<file path="config.mk">
export PLATFORM = ihp-sg13g2
export DESIGN_NAME = env_gate_seq
export DESIGN_NICKNAME = d
export VERILOG_FILES = /design/src/rtl/env_seq_pkg.sv /design/src/rtl/env_tick_div.sv /design/src/rtl/env_gate_seq.sv
export SDC_FILE = /design/constraint.sdc
export NUM_CORES = 1
export LEC_CHECK = 0
export ABC_AREA = 0
export BUFFER_PORTS_ARGS = -buffer_cell sg13g2_buf_4
export CAP_MARGIN = 20
export CORE_UTILIZATION = 40
export DETAILED_ROUTE_END_ITERATION = 7
export HOLD_SLACK_MARGIN = 0.05
export PLACE_DENSITY = 0.66
export SLEW_MARGIN = 10
export SYNTH_ARGS = -nofsm -noshare
export SYNTH_HDL_FRONTEND = slang
export SYNTH_SLANG_ARGS = --single-unit
export TNS_END_PERCENT = 30
</file>
<file path="constraint.sdc">
create_clock -name clk -period 4.3 [get_ports clk]
set_input_delay 0.43 -clock clk [delete_from_list [all_inputs] [get_ports clk]]
set_output_delay 0.43 -clock clk [all_outputs]
set_load 0.01 [all_outputs]
</file>
<file path="src/rtl/env_seq_pkg.sv">
// Shared definitions for the envelope gate sequencer and the ADSR top level:
// FSM state encoding and default widths.
package env_seq_pkg;

  typedef enum logic [1:0] {
    ST_IDLE     = 2'd0,
    ST_ON       = 2'd1,
    ST_OFF      = 2'd2,
    ST_WAIT_REL = 2'd3
  } seq_state_e;

  localparam int N_STEPS_DEF   = 8;
  localparam int NBIT_STEP_DEF = 3;
  localparam int NBIT_DUR_DEF  = 8;
  localparam int NBIT_DIV_DEF  = 16;

endpackage

</file>
<file path="src/rtl/env_tick_div.sv">
// Tempo prescaler: counts 0..tick_div and flags the terminal count as a tick.
// clr_i restarts the count so each sequencer phase begins on a full tick period.
module env_tick_div #(
  parameter int nbit_div = 16
) (
  input  logic                clk,
  input  logic                rst,
  input  logic                clr_i,
  input  logic [nbit_div-1:0] tick_div_i,
  output logic                tick_o
);

  logic [nbit_div-1:0] cnt_q;
  logic [nbit_div-1:0] cnt_d;

  assign tick_o = (cnt_q == tick_div_i);

  always_comb begin
    cnt_d = cnt_q + 1'b1;
    if (clr_i || tick_o) begin
      cnt_d = '0;
    end
  end

  always_ff @(posedge clk) begin
    if (rst) begin
      cnt_q <= '0;
    end else begin
      cnt_q <= cnt_d;
    end
  end

endmodule

</file>
<file path="src/rtl/env_gate_seq.sv">
// Step sequencer driving the ADSR gate from a table of per-step on/off tick
// durations, with optional hold-off until the envelope finishes its release.
//
// state    | meaning
// ---------+--------------------------------------------------------------
// IDLE     | stopped, gate low, step 0 selected
// ON       | gate high, dur_q counts remaining on-ticks of the step
// OFF      | gate low, dur_q counts remaining off-ticks (0 = single cycle)
// WAIT_REL | gate low, holding the next step until env_vout_i drops
module env_gate_seq
  import env_seq_pkg::*;
#(
  parameter int n_steps   = N_STEPS_DEF,
  parameter int nbit_step = NBIT_STEP_DEF,
  parameter int nbit_dur  = NBIT_DUR_DEF,
  parameter int nbit_div  = NBIT_DIV_DEF
) (
  input  logic                 clk,
  input  logic                 rst,
  input  logic                 run_i,
  input  logic                 wait_rel_i,
  input  logic [nbit_step-1:0] last_step_i,
  input  logic [nbit_div-1:0]  tick_div_i,
  input  logic                 wr_en_i,
  input  logic [nbit_step-1:0] wr_addr_i,
  input  logic [nbit_dur-1:0]  wr_on_i,
  input  logic [nbit_dur-1:0]  wr_off_i,
  input  logic                 env_vout_i,
  output logic                 gate_o,
  output logic [nbit_step-1:0] step_idx_o,
  output logic                 step_stb_o,
  output logic                 busy_o
);

  logic [nbit_dur-1:0]  tab_on_q  [n_steps];
  logic [nbit_dur-1:0]  tab_off_q [n_steps];

  seq_state_e           state_q;
  logic [nbit_dur-1:0]  dur_q;
  logic [nbit_dur-1:0]  off_q;
  logic [nbit_step-1:0] idx_q;
  logic                 gate_q;
  logic                 stb_q;

  logic                 tick;
  logic                 clr;
  logic                 dur_last;
  logic                 off_done;
  logic                 hold_rel;
  logic                 start;
  logic                 on_end;
  logic                 advance;
  logic [nbit_step-1:0] nxt_idx;
  logic [nbit_step-1:0] load_idx;

  env_tick_div #(
    .nbit_div (nbit_div)
  ) u_tick_div (
    .clk        (clk),
    .rst        (rst),
    .clr_i      (clr),
    .tick_div_i (tick_div_i),
    .tick_o     (tick)
  );

  // A zero off-duration finishes without waiting for a tick, giving the
  // envelope exactly one low cycle.
  always_comb begin
    dur_last = (dur_q == nbit_dur'(1));
    off_done = (dur_q == '0) || (tick && dur_last);
    hold_rel = wait_rel_i && env_vout_i;
    nxt_idx  = (idx_q >= last_step_i) ? '0 : idx_q + 1'b1;
    start    = (state_q == ST_IDLE);
    on_end   = (state_q == ST_ON) && tick && dur_last;
    advance  = ((state_q == ST_OFF) && off_done && !hold_rel) ||
               ((state_q == ST_WAIT_REL) && !env_vout_i);
    load_idx = start ? '0 : nxt_idx;
    clr      = !run_i || start || advance || on_end;
  end

  always_ff @(posedge clk) begin
    if (rst) begin
      state_q <= ST_IDLE;
      dur_q   <= '0;
      off_q   <= '0;
      idx_q   <= '0;
      gate_q  <= 1'b0;
      stb_q   <= 1'b0;
      for (int i = 0; i < n_steps; i++) begin
        tab_on_q[i]  <= '0;
        tab_off_q[i] <= '0;
      end
    end else begin
      if (wr_en_i) begin
        tab_on_q[wr_addr_i]  <= wr_on_i;
        tab_off_q[wr_addr_i] <= wr_off_i;
      end
      stb_q <= 1'b0;
      if (!run_i) begin
        state_q <= ST_IDLE;
        dur_q   <= '0;
        off_q   <= '0;
        idx_q   <= '0;
        gate_q  <= 1'b0;
      end else if (start || advance) begin
        // Both durations are captured here so later table writes cannot
        // stretch or shorten the step already playing.
        idx_q <= load_idx;
        stb_q <= 1'b1;
        off_q <= tab_off_q[load_idx];
        if (tab_on_q[load_idx] != '0) begin
          state_q <= ST_ON;
          gate_q  <= 1'b1;
          dur_q   <= tab_on_q[load_idx];
        end else begin
          state_q <= ST_OFF;
          gate_q  <= 1'b0;
          dur_q   <= tab_off_q[load_idx];
        end
      end else begin
        case (state_q)
          ST_ON: begin
            if (on_end) begin
              state_q <= ST_OFF;
              gate_q  <= 1'b0;
              dur_q   <= off_q;
            end else if (tick) begin
              dur_q <= dur_q - 1'b1;
            end
          end
          ST_OFF: begin
            if (off_done) begin
              state_q <= ST_WAIT_REL;
            end else if (tick) begin
              dur_q <= dur_q - 1'b1;
            end
          end
          default: begin
          end
        endcase
      end
    end
  end

  assign gate_o     = gate_q;
  assign step_idx_o = idx_q;
  assign step_stb_o = stb_q;
  assign busy_o     = (state_q != ST_IDLE);

endmodule

</file>
Yosys cells after proc, flatten, opt, wreduce, memory -nomap -nowiden --
Memories as Yosys holds them, arrays and structs flattened. Index checks and enable logic that the tools add are counted.
Word-level totals: flip-flop bits (word level) 39, memory bits (writable) 128, output and inout bits 6, logic and storage cells 82, memories kept 2
Operators by class: add/subtract/negate cells 3, magnitude comparators 1, equality and inequality tests 8, multiplexer cells 29, bitwise gates (word level) 1, reductions and logical operators 31
Memory list:
- tab_off_q | words 8, bits a word 8, rd ports 1, clocked after memory_dff 0, write ports 8, RTL line env_gate_seq.sv:36 | logic [nbit_dur-1:0] tab_off_q [n_steps];
- tab_on_q | words 8, bits a word 8, rd ports 1, clocked after memory_dff 0, write ports 8, RTL line env_gate_seq.sv:35 | logic [nbit_dur-1:0] tab_on_q [n_steps];
Operators with widths (count):
- $mux W8 | 7
- $add A16 B1 Y16 const B | 1
- $eq A16 B16 Y1 | 1
- $pmux W8 S2 | 1
- $reduce_or A8 Y1 | 2
- $mux W1 | 12
- $mux W3 | 4
- $ne A3 B2 Y1 const B | 3
- $eq A8 B1 Y1 const B | 1
- $logic_not A8 Y1 | 1
- $mux W2 | 4
- $reduce_bool A8 Y1 | 1
- $sub A8 B1 Y8 const B | 1
- $logic_and A1 B1 Y1 | 7
- $logic_or A1 B1 Y1 | 7
- $reduce_bool A2 Y1 | 3
- $eq A2 B2 Y1 const B | 2
- $pmux W2 S2 | 1
- $reduce_and A2 Y1 | 2
- $reduce_or A2 Y1 | 2
- $add A3 B1 Y3 const B | 1
- $ge A3 B3 Y1 | 1
- $logic_not A1 Y1 | 3
- $reduce_and A3 Y1 | 1
- 4 further kinds | 4

Depth between registers and ports, before layout --
Gate-level depths: netlist of the first run.
depth in word-level cells 10, gate-level depth with buffers 12

Modules after synthesis --
Synthesis of the first run repeated with hierarchy kept, for this count alone.
Second synthesis, totals: cells, all modules 1107, area, all modules 16916.5 µm²
By module, submodules not included:
- env_gate_seq | instances 1, cells an instance 1006, area an instance 15163.8 µm², seq. area each 7397.3 µm²
- env_tick_div | instances 1, cells an instance 101, area an instance 1752.7 µm², seq. area each 783.8 µm²

Worst setup path after synthesis of the first run --
Ideal clock, no wire load.
kind input -> register, from input last_step_i[1], to register dur_q[4], library setup time 0.139 ns, data arrival time 1.721 ns, required time 4.161 ns, slack 2.440 ns, stages on the path 11, path through nand2b_2 a21oi_1 or4_1 buf_1 nor2_1 buf_2 buf_2 o21ai_1 a221oi_1 nand4_1 a221oi_1
Between the ends: longest elaborated chain between the ends 7, elaborated cells between the ends (all ways) 8
RTL lines:
- from (decl) | RTL line env_gate_seq.sv:22 | input logic [nbit_step-1:0] last_step_i,
- $ge A3 B3 Y1 (*) | RTL line env_gate_seq.sv:72 | nxt_idx = (idx_q >= last_step_i) ? '0 : idx_q + 1'b1;
- $mux W3 (*) | RTL line env_gate_seq.sv:72
- $mux W3 (*) | RTL line env_gate_seq.sv:77 | load_idx = start ? '0 : nxt_idx;
- $mem_v2 Z8 W8
- $reduce_bool A8 Y1 | RTL line env_gate_seq.sv:111 | if (tab_on_q[load_idx] != '0) begin
- $mux W8 (*) | RTL line env_gate_seq.sv:111
- $mux W8 (*) | RTL line env_gate_seq.sv:105 | end else if (start || advance) begin
- to (signal assigned) | RTL line env_gate_seq.sv:114 | dur_q <= tab_on_q[load_idx];
- to (signal assigned) | RTL line env_gate_seq.sv:118 | dur_q <= tab_off_q[load_idx];
- to (signal assigned) | RTL line env_gate_seq.sv:126 | dur_q <= off_q;
- to (decl) | RTL line env_gate_seq.sv:39 | logic [nbit_dur-1:0] dur_q;
Every way passes the cells marked *; elsewhere a longest branch is shown, timed or not. A chain may end at the register's enable or synchronous reset.

Final worst setup path of the first run --
from register idx_q[2], in the netlist step_idx_o[2], to register dur_q[7]
Between the ends: longest elaborated chain between the ends 7, elaborated cells between the ends (all ways) 9
RTL lines:
- from (decl) | RTL line env_gate_seq.sv:41 | logic [nbit_step-1:0] idx_q;
- from (signal assigned) | RTL line env_gate_seq.sv:108 | idx_q <= load_idx;
- $add A3 B1 Y3 or $ge A3 B3 Y1 (tied branches) | RTL line env_gate_seq.sv:72
- $mux W3 (*) | RTL line env_gate_seq.sv:72
- $mux W3 (*) | RTL line env_gate_seq.sv:77
- $mem_v2 Z8 W8
- $reduce_bool A8 Y1 | RTL line env_gate_seq.sv:111
- $mux W8 (*) | RTL line env_gate_seq.sv:111
- $mux W8 (*) | RTL line env_gate_seq.sv:105
Marked as above.

==> results of run 1 <==
-- power by group through the flow --
stage	logic, mW	registers, mW	clock network [mW]
after global placement	0.417	2.22	0
after global routing	0.476	2.20	1.72
after detailed placement	0.421	2.22	0
after CTS	0.423	2.20	1.65
after floorplan	0.315	2.21	0
final	0.428	2.20	1.63
-- sequential cells by signal, summed over array words and instances (netlist names) --
signal	cells
tab_off_q	64
tab_on_q	64
u_tick_div.cnt_q	16
dur_q	8
off_q	8
step_idx_o	3
state_q	2
gate_o	1
step_stb_o	1
-- critical path, stage by stage, from the launching register on --
cell and delay (ps):
dfrbpq_1 270, buf_1 230, inv_2 90, a221oi_1 290, nor4_2 120, buf_1 170, buf_1 170, mux2_1 180
a22oi_1 110, a22oi_1 210, nand3_1 240, a221oi_1 200
-- final cells by class --
type	instances	area (um^2)
tie	167	1210
fill	2431	20900
multi-input combinational	765	7560
clock inverter	7	38.1
clock buffer	49	1500
inverter	39	216
sequential	167	8180
timing repair buffer	135	1340
-- layer usage --
metal	wire length (um)	global-route usage [%]	vias to the layer above
Metal3	16000	13.4	195
Metal2	16500	18.6	3450
Metal1	-	-	4118
Metal4	1250	0.00757	2
Metal5	19	0	-
-- layout by cell type (no fill, tap or decap), types with 11 or more instances in the layout --
cell type / synthesis / layout
dfrbpq_1: 167 / 167
tiehi: 1 / 167
o21ai_1: 141 / 141
nand2_1: 136 / 136
nand2b_1: 114 / 114
buf_1: 85 / 86
nor2_1: 55 / 55
buf_4: 1 / 49
nor3_1: 46 / 46
a21oi_1: 45 / 45
inv_1: 37 / 44
a21o_1: 36 / 36
buf_8: 5 / 33
mux2_1: 27 / 27
xnor2_1: 24 / 24
a221oi_1: 20 / 20
a22oi_1: 18 / 18
nand3_1: 17 / 17
buf_16: 0 / 16
nand4_1: 15 / 15
and2_1: 13 / 13
nand3b_1: 11 / 11
-- cell families (layout without fill, tap and decap cells) --
logic type             count (synthesis)  in the layout  synth area share (%)
AND/OR/NAND/NOR                      440            440                  22.5
XOR/XNOR                              34             34                  2.93
multiplexers                          31             31                  3.82
AO/OA/AOI/OAI                        260            260                  15.6
other                                  1            167                0.0431
flip-flops                           167            167                  48.6
buffers and inverters                143            230                  6.44
-- worst max path at each step --
| stage | end | slack (ps) | startpoint | cells past startpoint |
|---|---|---|---|---|
| after floorplan | dur_q[4] | 2440 | last_step_i[1] | 11 |
| after global placement | dur_q[4] | 1930 | last_step_i[1] | 10 |
| after detailed placement | dur_q[4] | 1910 | last_step_i[1] | 10 |
| after CTS | dur_q[7] | 1910 | step_idx_o[2] | 11 |
| after global routing | dur_q[6] | 1640 | step_idx_o[2] | 10 |
| final | dur_q[7] | 1870 | step_idx_o[2] | 11 |
-- metrics by stage --
| step | setup slack, ps | utilization [%] |
|---|---|---|
| after CTS | 1910 | 48.9 |
| after global routing | 1640 | 48.9 |
| after detailed placement | 1910 | 45.2 |
| final | 1870 | 48.9 |
| after global placement | 1930 | 45.2 |
| after floorplan | 2440 | - |
==> summary.md, run 1 <==
The internal power component was 3.45 mW; the required time of the worst setup path was 4530 ps. Buffers inserted to repair hold after CTS numbered 0. Setup violations remaining at the end of the flow were counted as 0. In the final design database the tool counted 1368 nets. The checks that failed: max-fanout violations. The transition time at the pin with the least slew margin came out at 557 ps. The number of sinks driven by the clock tree was 167. The fraction of final layout cells with drive strength greater than 1 was 7.75%; the setup slack on the worst flop-to-flop path was 1870 ps.

The filler-free cell count of the finished design is 1329, and the first-pass iteration count of the detailed router is 5. For this block, the initial DRC count from the detailed router was 461. End of the worst hold path: tab_off_q[6][7]. Depth of the worst register-to-register path: 11. The run finished, with violations left.

Clock-pin slew was measured on the worst setup and hold paths at 30 ps. The total instance count after detailed placement is 1273. The average vias per placed instance is 5.84, and the combinational share of power is 10.1%. The number of ports placed on the die boundary came out at 50.

After clock tree synthesis, the setup repair step added 0 buffers. The sequential fraction of design power is 51.7%. CTS placed an instance of buf_8 at the clock tree root.

The portion of synthesized cell area occupied by the leading cell type came out at 48.6%. The post-synthesis cell area was 16800 um^2; the total of buffers placed on input and output ports was 49. The cell depth of the worst hold path is 3. The launching point of the worst reg2reg path is step_idx_o[2]. The tightest hold path in the finished design has a slack of 247 ps. The worst supply voltage drop on vdd is 4.42 mV, and the number of synthesized register bits is 167.

Power comes to 4.25 mW. The run gives 41.1% as the effective utilization at floorplan. Net switching is 18.9% of the power. The routability congestion estimate from global placement was 0.474; the final global-route overflow total was 0. Largest fanout on the critical path: 8. For the max-slew violation count, the log shows 0. The global-route wire length before repair was 53.3 mm. The analysis attributes to net switching a power of 805 uW. The run gives 34 as the number of different library cells in the post-synthesis netlist. The placed wire-length estimate after detailed placement was 26.2 mm; the clock period minus worst slack was 2430 ps. The endpoint identified for the worst register-to-register timing path is dur_q[7]. Measured along the y axis, the die boundary spans 240 um. In this run the power density over the cells is 212 nW/um^2. The run gives 0 as the number of hold violations in the final report. The most common cell in the synthesized netlist is dfrbpq_1.

The horizontal extent of the die came out at 240 um. Setup repair after global routing left no endpoint under its margin. For the worst setup path, the data arrival time is 2660 ps.

Headroom to the max-slew limit came out at 77.8%. The pin count of the biggest net entering global routing is 17. Across the routed clock network, the largest skew measured is 15.7 ps.

The maximum clock rate is 411 MHz. The initial antenna violation count came out at 0. Hold path startpoint: wr_off_i[7]. No sink is reached through more buffers than the 3 on the longest clock path.

Sorting the synthesized cells by area gives the leading types as dfrbpq_1 49%, o21ai_1 7.6%, nand2b_1 6.1%. After technology mapping, the gate count stands at 1076. Summing all placed instances gives a cell area of 18500 um^2.

After clock tree synthesis, the repair step resized 0 gates. The per-cell routed wire length was 25.4 um; the overall via count from detail_route was 7765. Remaining antenna violation count: 0.

STA classifies the critical path startpoint as a flop. Nature of the critical path endpoint: a flop. The tools report the clock buffer count from CTS as 49. The count of warnings emitted by yosys was 1.

A synthesized cell averages 15.6 um^2. The tools report the number of global-route vias before repair as 8075. The tool flagged a number of max-cap violations equal to 0.

dfrbpq_1 takes more of the synthesized area than any other cell. Antenna diode count: 0. Compared with the post-synthesis result, the final layout area differs by 19.1%. The logs give 5 for the deepest level of the CTS H-tree and 1400 nW for the reported leakage power. Sequential cells were found to cover 48.6% of the synthesized design area.

The total routed wirelength came out at 33.7 mm. TritonCTS built the clock tree. After routing the design area is 20000 um^2.

For the final routed database, the setup TNS stands at 0 ps. The tightest min-delay check is of the input pin to flop type. For this run, the total global-route usage over all layers was measured as 7.89%. The commonest cells after synthesis are 167 x dfrbpq_1, 141 x o21ai_1, 136 x nand2_1. During tapcell insertion the tool placed 0 well taps.

The number of max-fanout violations in the final report came out at 1. The share of power burned in the clock network is 38.2%, and the final period utilization is 56.5%. The clock insertion delay at the later pin of the skew report is 380 ps, and the area of the die is 57700 um^2. The critical path is of the flop to flop type. Among all flip-flop cells after synthesis, the most frequent one is dfrbpq_1. The logs give 53 for the floorplan row count and 0 for the number of remaining DRC errors.

The floorplan step defined a core boundary enclosing 41000 um^2.
Power figures use the tool's default switching activity.
==> run 2, diff against run 1 <==
ABC_AREA = 1   (was 0)
PLACE_DENSITY = 0.69   (was 0.66)
clock period = 2 ns   (was 4.3 ns; I/O delays follow)
==> summary.md, run 2 <==
The design draws 9.38 mW. The tools report the global-route wire length before repair as 50.7 mm. Dividing the final minimum period by the clock period gives 91.3%.

Routability congestion estimate from global placement: 0.517. The transition time at the pin with the least slew margin came out at 480 ps. The proportion of synthesized area in mux cells is 0%, and the per-instance average area after synthesis is 14.7 um^2. The number of ports placed on the die boundary is 50. Clock-pin slew was measured on the worst setup and hold paths at 30 ps. The compound-gate portion of the synthesized area was 12.1%; the portion of synthesized cell area occupied by the leading cell type was 50.8%. The clock period minus worst slack was 1830 ps; the overall die height was 236 um.

Hold path startpoint: run_i. Setup violations remaining at the end of the flow were counted as 0. The per-cell routed wire length is 22.6 um.

The die is 236 um wide. For the detailed-routing wirelength on Metal2, the log shows 15.8 mm. Tap insertion was completed with 0 tapcells. The maximum clock rate was 548 MHz. The effective utilization at floorplan came out at 41.0%. The logs give 0 for the max-capacitance violation count and 17 for the pin count of the biggest net entering global routing. Largest area contributor in the netlist: dfrbpq_1. In the synthesized netlist, the number of instances is 1093. After synthesis the cells add up to 16100 um^2.

The startpoint-to-endpoint class of the critical path is flop to flop. Ranked by total cell area, the synthesized netlist is headed by dfrbpq_1 51%, nand2_1 11%, o21ai_1 8.3%. IR analysis of the VDD net gives a maximum drop of 25.0 mV.

STA puts the critical path data arrival time at 2070 ps. The max-slew violation count came out at 0. For the number of global-route vias before repair, the log shows 7969. The worst min-delay path class was input pin to flop. Summing the areas of all xor and xnor instances in the mapped netlist gives 1.53% of the synthesized area. For hold timing, the worst endpoint is gate_o. Using the TritonRoute via totals, the vias-per-cell ratio works out to 5.42. The cell with the most instances after synthesis was nand2_1.

The checks that failed: max-fanout violations. The prevailing post-synth register cell was dfrbpq_1. The deepest level of the CTS H-tree is 5. Remaining antenna violation count: 0. CTS placed an instance of buf_8 at the clock tree root. The number of placed instances, taps included, is 1348. The final sum of negative setup slack was 0 ps; the required time of the worst setup path was 2240 ps. Clock tree synthesis inserted a total of 49 buffers.

For the final layout net count, the log shows 1449. The initialized floorplan defines 52 standard-cell rows. The first detailed-routing pass ran for 5 iterations.

The total of buffers placed on input and output ports came out at 49. The synthesized design contains 167 register bits. The count of cells in the finished layout, fillers not included, comes to 1410. The worst hold path was traced through 3 stages. The area of the die was 55600 um^2; the number of max-fanout violations in the final report was 1. The setup skew after layout came out at 4.69 ps. The tools report the worst slew slack as a fraction of its limit as 80.8%. The number of hold violations in the final report was 0. In the layout the commonest cells are 244 x nand2_1, 167 x tiehi, 164 x dfrbpq_1. The largest registers in the layout are tab_off_q (64), tab_on_q (64), u_tick_div.cnt_q (16).

The deepest clock path buffer count is 3, and the depth of the worst register-to-register path is 17. Once detailed placement completed, the half-perimeter wirelength came to 24.8 mm. For the worst-skew pair, the clock arrives at the later sink with an insertion delay of 370 ps.

The flow ran to the end, but the final reports show violations. The number of remaining DRC errors was 0; the final design instance area without fill was 19800 um^2. Worst hold-check slack: 99.2 ps. Fill cells in the final layout number 2343. STA classifies the critical path endpoint as a flop. In this run the critical register-to-register path is captured at dur_q[1].

The placed instances occupy a cell area of 18200 um^2. The worst register-to-register path begins at step_idx_o[0]. The simple logic cell fraction of the synthesized area was 29.0%; the power density normalized to cell area was 474 nW/um^2.

Registers take 8190 um^2. The leading cell type in the layout, fill and taps excluded was nand2_1. Setup repair after global routing left no endpoint under its margin. For the number of sinks driven by the clock tree, the log shows 167.

The antenna diode count is 0, and the overall via count from detail_route is 7637. The area growth from synthesis to layout is 22.9%. Sequential elements use 50.8% of the synthesized area. The logs give 7.80% for the combined global-route utilization of all metal layers and 0 for the final global-route overflow total. The logs give 39300 um^2 for the floorplan core area and 27 for the number of different library cells in the post-synthesis netlist. Wire segments on Metal3 add up to 15.1 mm in the final route. Kind of start point of the critical path: a flop. The largest fanout on the critical path came out at 8. TritonCTS built the clock tree. The logs give 1 for the count of warnings emitted by yosys and 6860 um^2 for the total area of multi-input combinational cells. For the total routed wirelength, the log shows 31.9 mm. In the detailed route, the total length drawn on Metal4 is 897 um.

The first routing iteration left 372 violations. The fraction of final layout cells with drive strength greater than 1 works out to 13.4%. By area, the combinational part of the netlist is dominated by simple AND/OR/NAND/NOR gates. By count the netlist is led by 244 x nand2_1, 167 x dfrbpq_1, 147 x o21ai_1.

The setup slack on the worst flop-to-flop path is 170 ps, and the reported leakage power is 1320 nW. The initial antenna violation count came out at 0.
==> run 2: area by class of cell <==
| cell class | instances | share of cell area (%) |
|---|---|---|
| Timing Repair Buffer | 149 | 7.74 |
| Tie cell | 167 | 6.12 |
| Clock buffer | 49 | 7.60 |
| Sequential cell | 167 | 41.3 |
| Multi-Input combinational cell | 788 | 34.7 |
| Clock inverter | 7 | 0.192 |
| Inverter | 83 | 2.34 |
==> run 2: logic make-up (layout without fill, tap and decap cells) <==
kind of cell	count (synthesis)	count (layout)
simple gates	562	562
compound gates	209	209
flops	167	167
buf+inv	137	288
xor+xnor	17	17
other cells	1	167
==> run 2: through the flow <==
stage	utilization, %	setup WS, ps
2_1_floorplan	-	448
3_3_place_gp	46.2	114
3_5_place_dp	46.2	82.5
4_1_cts	50.1	37.5
5_1_grt	50.3	14.5
6_report	50.3	174
==> run 2: report_power, final <==
part	switching (mW)	internal, mW
clock network	1.10	2.38
registers	0.0580	4.71
logic	0.716	0.414
==> run 2: worst max path at each step <==
stage / to / cells past startpoint / startpoint
2_1_floorplan: state_q[0] / 19 / step_idx_o[1]
3_3_place_gp: dur_q[7] / 16 / last_step_i[0]
3_5_place_dp: dur_q[6] / 16 / last_step_i[2]
4_1_cts: dur_q[1] / 17 / step_idx_o[1]
5_1_grt: state_q[1] / 17 / step_idx_o[1]
6_report: dur_q[1] / 17 / step_idx_o[0]
==> run 2: timing repair <==
item	in CTS	in global routing
resized for setup	0	11
setup endpoints to repair	0	10
hold buffers	0	0
setup buffers	0	6
==> run 2: routing by layer <==
layer | track usage (%) | part of all wire, % | up-vias
Metal2 | 17.9 | 50 | 3354
Metal4 | 0.0627 | 2.8 | 2
Metal3 | 13.6 | 47 | 150
Metal1 | - | - | 4131
Metal5 | 0 | 0.0063 | -
==> run 2: critical path, stage by stage, from the launching register on <==
cell	delay [ps]
dfrbpq_2	210
nor2_1	80
nand2_2	50
nand2_2	70
nand2_2	70
nor3_2	200
inv_4	70
buf_2	140
a21oi_1	90
nand2_1	60
nand2_1	60
nand2_2	60
nor2_2	100
buf_4	140
nand3_1	110
nand2_1	70
nand2_1	60
a21oi_1	60
==> run 3, diff against run 2 <==
ABC_CLOCK_PERIOD_IN_PS = 2000   (was default)
CTS_BUF_LIST = sg13g2_buf_4 sg13g2_buf_8   (was default)
==> summary.md, run 3 (synthesis results as in run 2) <==
The logs give 7957 for the number of global-route vias before repair and 7.77% for the combined global-route utilization of all metal layers. Setup slack on the worst reg-to-reg path comes out at 170 ps. The layout overhead on the synthesized area was 20.6%; the cell area after placement was 18200 um^2. At the end of the flow, the number of nets in the layout was 1447. The deepest clock path buffer count came out at 3.

Max-cap violations in this run came to 0. Before CTS, the worst setup slack after placement is 82.5 ps. Summing over every cut layer, the via total after detailed routing is 7638.

The startpoint-to-endpoint class of the critical path is flop to flop. In the layout the commonest cells are 244 x nand2_1, 167 x tiehi, 165 x dfrbpq_1. Clock-pin slew was measured on the worst setup and hold paths at 30 ps. The die is 236 um wide. The logs give 39300 um^2 for the floorplan core area and 1320 nW for the reported leakage power.

The initial antenna violation count was 0; the detailed-routing wirelength on Metal2 was 15.8 mm. In this run the worst path has a maximum fanout of 6. In this run the core area contains 52 standard-cell rows. The max-slew violation count is 0, and the number of ports placed on the die boundary is 50.

Kind of start point of the critical path: a flop. The checks that failed: max-fanout violations. Setup violations remaining at the end of the flow were counted as 0. The tools report the effective utilization at floorplan as 41.0%. For the maximum clock rate, the log shows 545 MHz. The run gives 17 as the pin count of the biggest net entering global routing. Tap insertion was completed with 0 tapcells. Once detail routing completed, the nets flagged for antenna violations numbered 0. The per-cell routed wire length is 22.5 um.

The worst setup path is captured at a flop. For the pin with the worst max-slew slack, the measured transition is 480 ps. Filler-free cell count of the finished design: 1408. The setup skew after layout is 10.3 ps. The first global-routing pass estimated 50.6 mm of wire. The number of hold violations in the final report is 0, and the antenna diode count is 0. The routed design could run at a clock period as short as 1830 ps. Measured against its own limit, the worst slew margin works out to 80.8%.

After clock tree synthesis, the flow added hold-fix buffers numbering 0. The routability congestion estimate from global placement was 0.517; the average vias per placed instance was 5.42. The total overflow left after global routing is 0. The final critical-path setup slack is 166 ps. Adding up every negative setup slack in the final design gives 0 ps.

The logs give 2170 ps for the required time of the worst setup path and 1348 for the total instance count after detailed placement. In this run the number of H-tree levels came out at 5. The fraction of final layout cells with drive strength greater than 1 was 13.1%; the total of buffers placed on input and output ports was 49.

Once layout is done, the placed cells without fillers occupy 19400 um^2. The first detailed-routing pass ran for 5 iterations. Setup repair after global routing left no endpoint under its margin. The layout has 2389 filler cells.

For this design the ratio of total power to cell area is 447 nW/um^2. The number of max-fanout violations in the final report came out at 1. IR analysis of the VDD net gives a maximum drop of 18.0 mV. The final layout contains routed wiring with a total length of 31.6 mm. The tree built by TritonCTS fans out to 167 sinks.

The flow ran to the end, but the final reports show violations. The area of the die is 55600 um^2. The tightest hold path in the finished design has a slack of 162 ps. The tools report the clock root buffer as buf_8. TritonCTS built the clock tree. The placed wire-length estimate after detailed placement is 24.8 mm, and the clock insertion delay at the later pin of the skew report is 310 ps.

The tightest min-delay check is of the input pin to flop type. Leaving out fill and tap cells, the most frequent cell in the layout is nand2_1. In the final layout, the registers with the most flip-flops are tab_off_q (64), tab_on_q (64), u_tick_div.cnt_q (16).

For the number of remaining DRC errors, the log shows 0. The die is 236 um tall. Wire segments on Metal3 add up to 15.1 mm in the final route.

In this run, CTS created clock tree buffers numbering 49. Number of DRC markers after the initial detailed-route iteration: 336. STA puts the critical path data arrival time at 2010 ps. The final period utilization was 91.7%; the routed length on Metal4 was 768 um.
-- run 3: worst paths after layout --
kind	from	end	depth (start not counted)
max	step_idx_o[0]	dur_q[6]	17
min	run_i	gate_o	3
max reg2reg	step_idx_o[0]	dur_q[6]	17
min reg2reg	tab_off_q[5][5]	tab_off_q[5][5]	2
-- run 3: final cells by class --
type	instances	area (um^2)	area share, %
multi-input combinational	788	6860	35.3
clock buffer	49	1160	5.95
tie	167	1210	6.24
inverter	83	463	2.38
clock inverter	7	38.1	0.196
timing repair buffer	147	1510	7.79
sequential	167	8180	42.1
-- run 3: worst max-delay path, stage by stage (launching register included) --
cell	delay [ps]
dfrbpq_2	210
nor2_1	80
nand2_2	60
nand2_2	70
nand2_2	70
nor3_2	200
inv_4	70
buf_1	140
a21oi_1	90
nand2_1	80
nand2_2	50
nand2_2	60
nor2_2	130
buf_2	140
nand3_1	80
nand2_1	50
nand2_1	50
a21oi_1	80
-- run 3: per-layer routing --
layer	GRT usage, %	vias to the layer above	part of all wire [%]
Metal5	0	-	0
Metal4	0.0941	0	2.4
Metal3	13.6	147	48
Metal2	17.7	3366	50
Metal1	-	4125	-
-- run 3: per-stage QoR --
| stage | power (mW) | util, % |
|---|---|---|
| 3_5_place_dp | 5.90 | 46.2 |
| 2_1_floorplan | 5.58 | - |
| 6_report | 8.69 | 49.4 |
| 5_1_grt | 9.02 | 49.4 |
| 4_1_cts | 8.71 | 49.2 |
| 3_3_place_gp | 5.89 | 46.2 |
-- run 3: what timing repair did --
action / in CTS / in global routing
resized for setup: 0 / 8
setup buffers: 0 / 4
endpoints found under the setup margin: 0 / 10
-- run 3: power by group --
part,switching (mW),internal [mW],total [mW]
clock network,1.00,1.80,2.81
registers,0.0577,4.71,4.77
logic,0.712,0.405,1.12
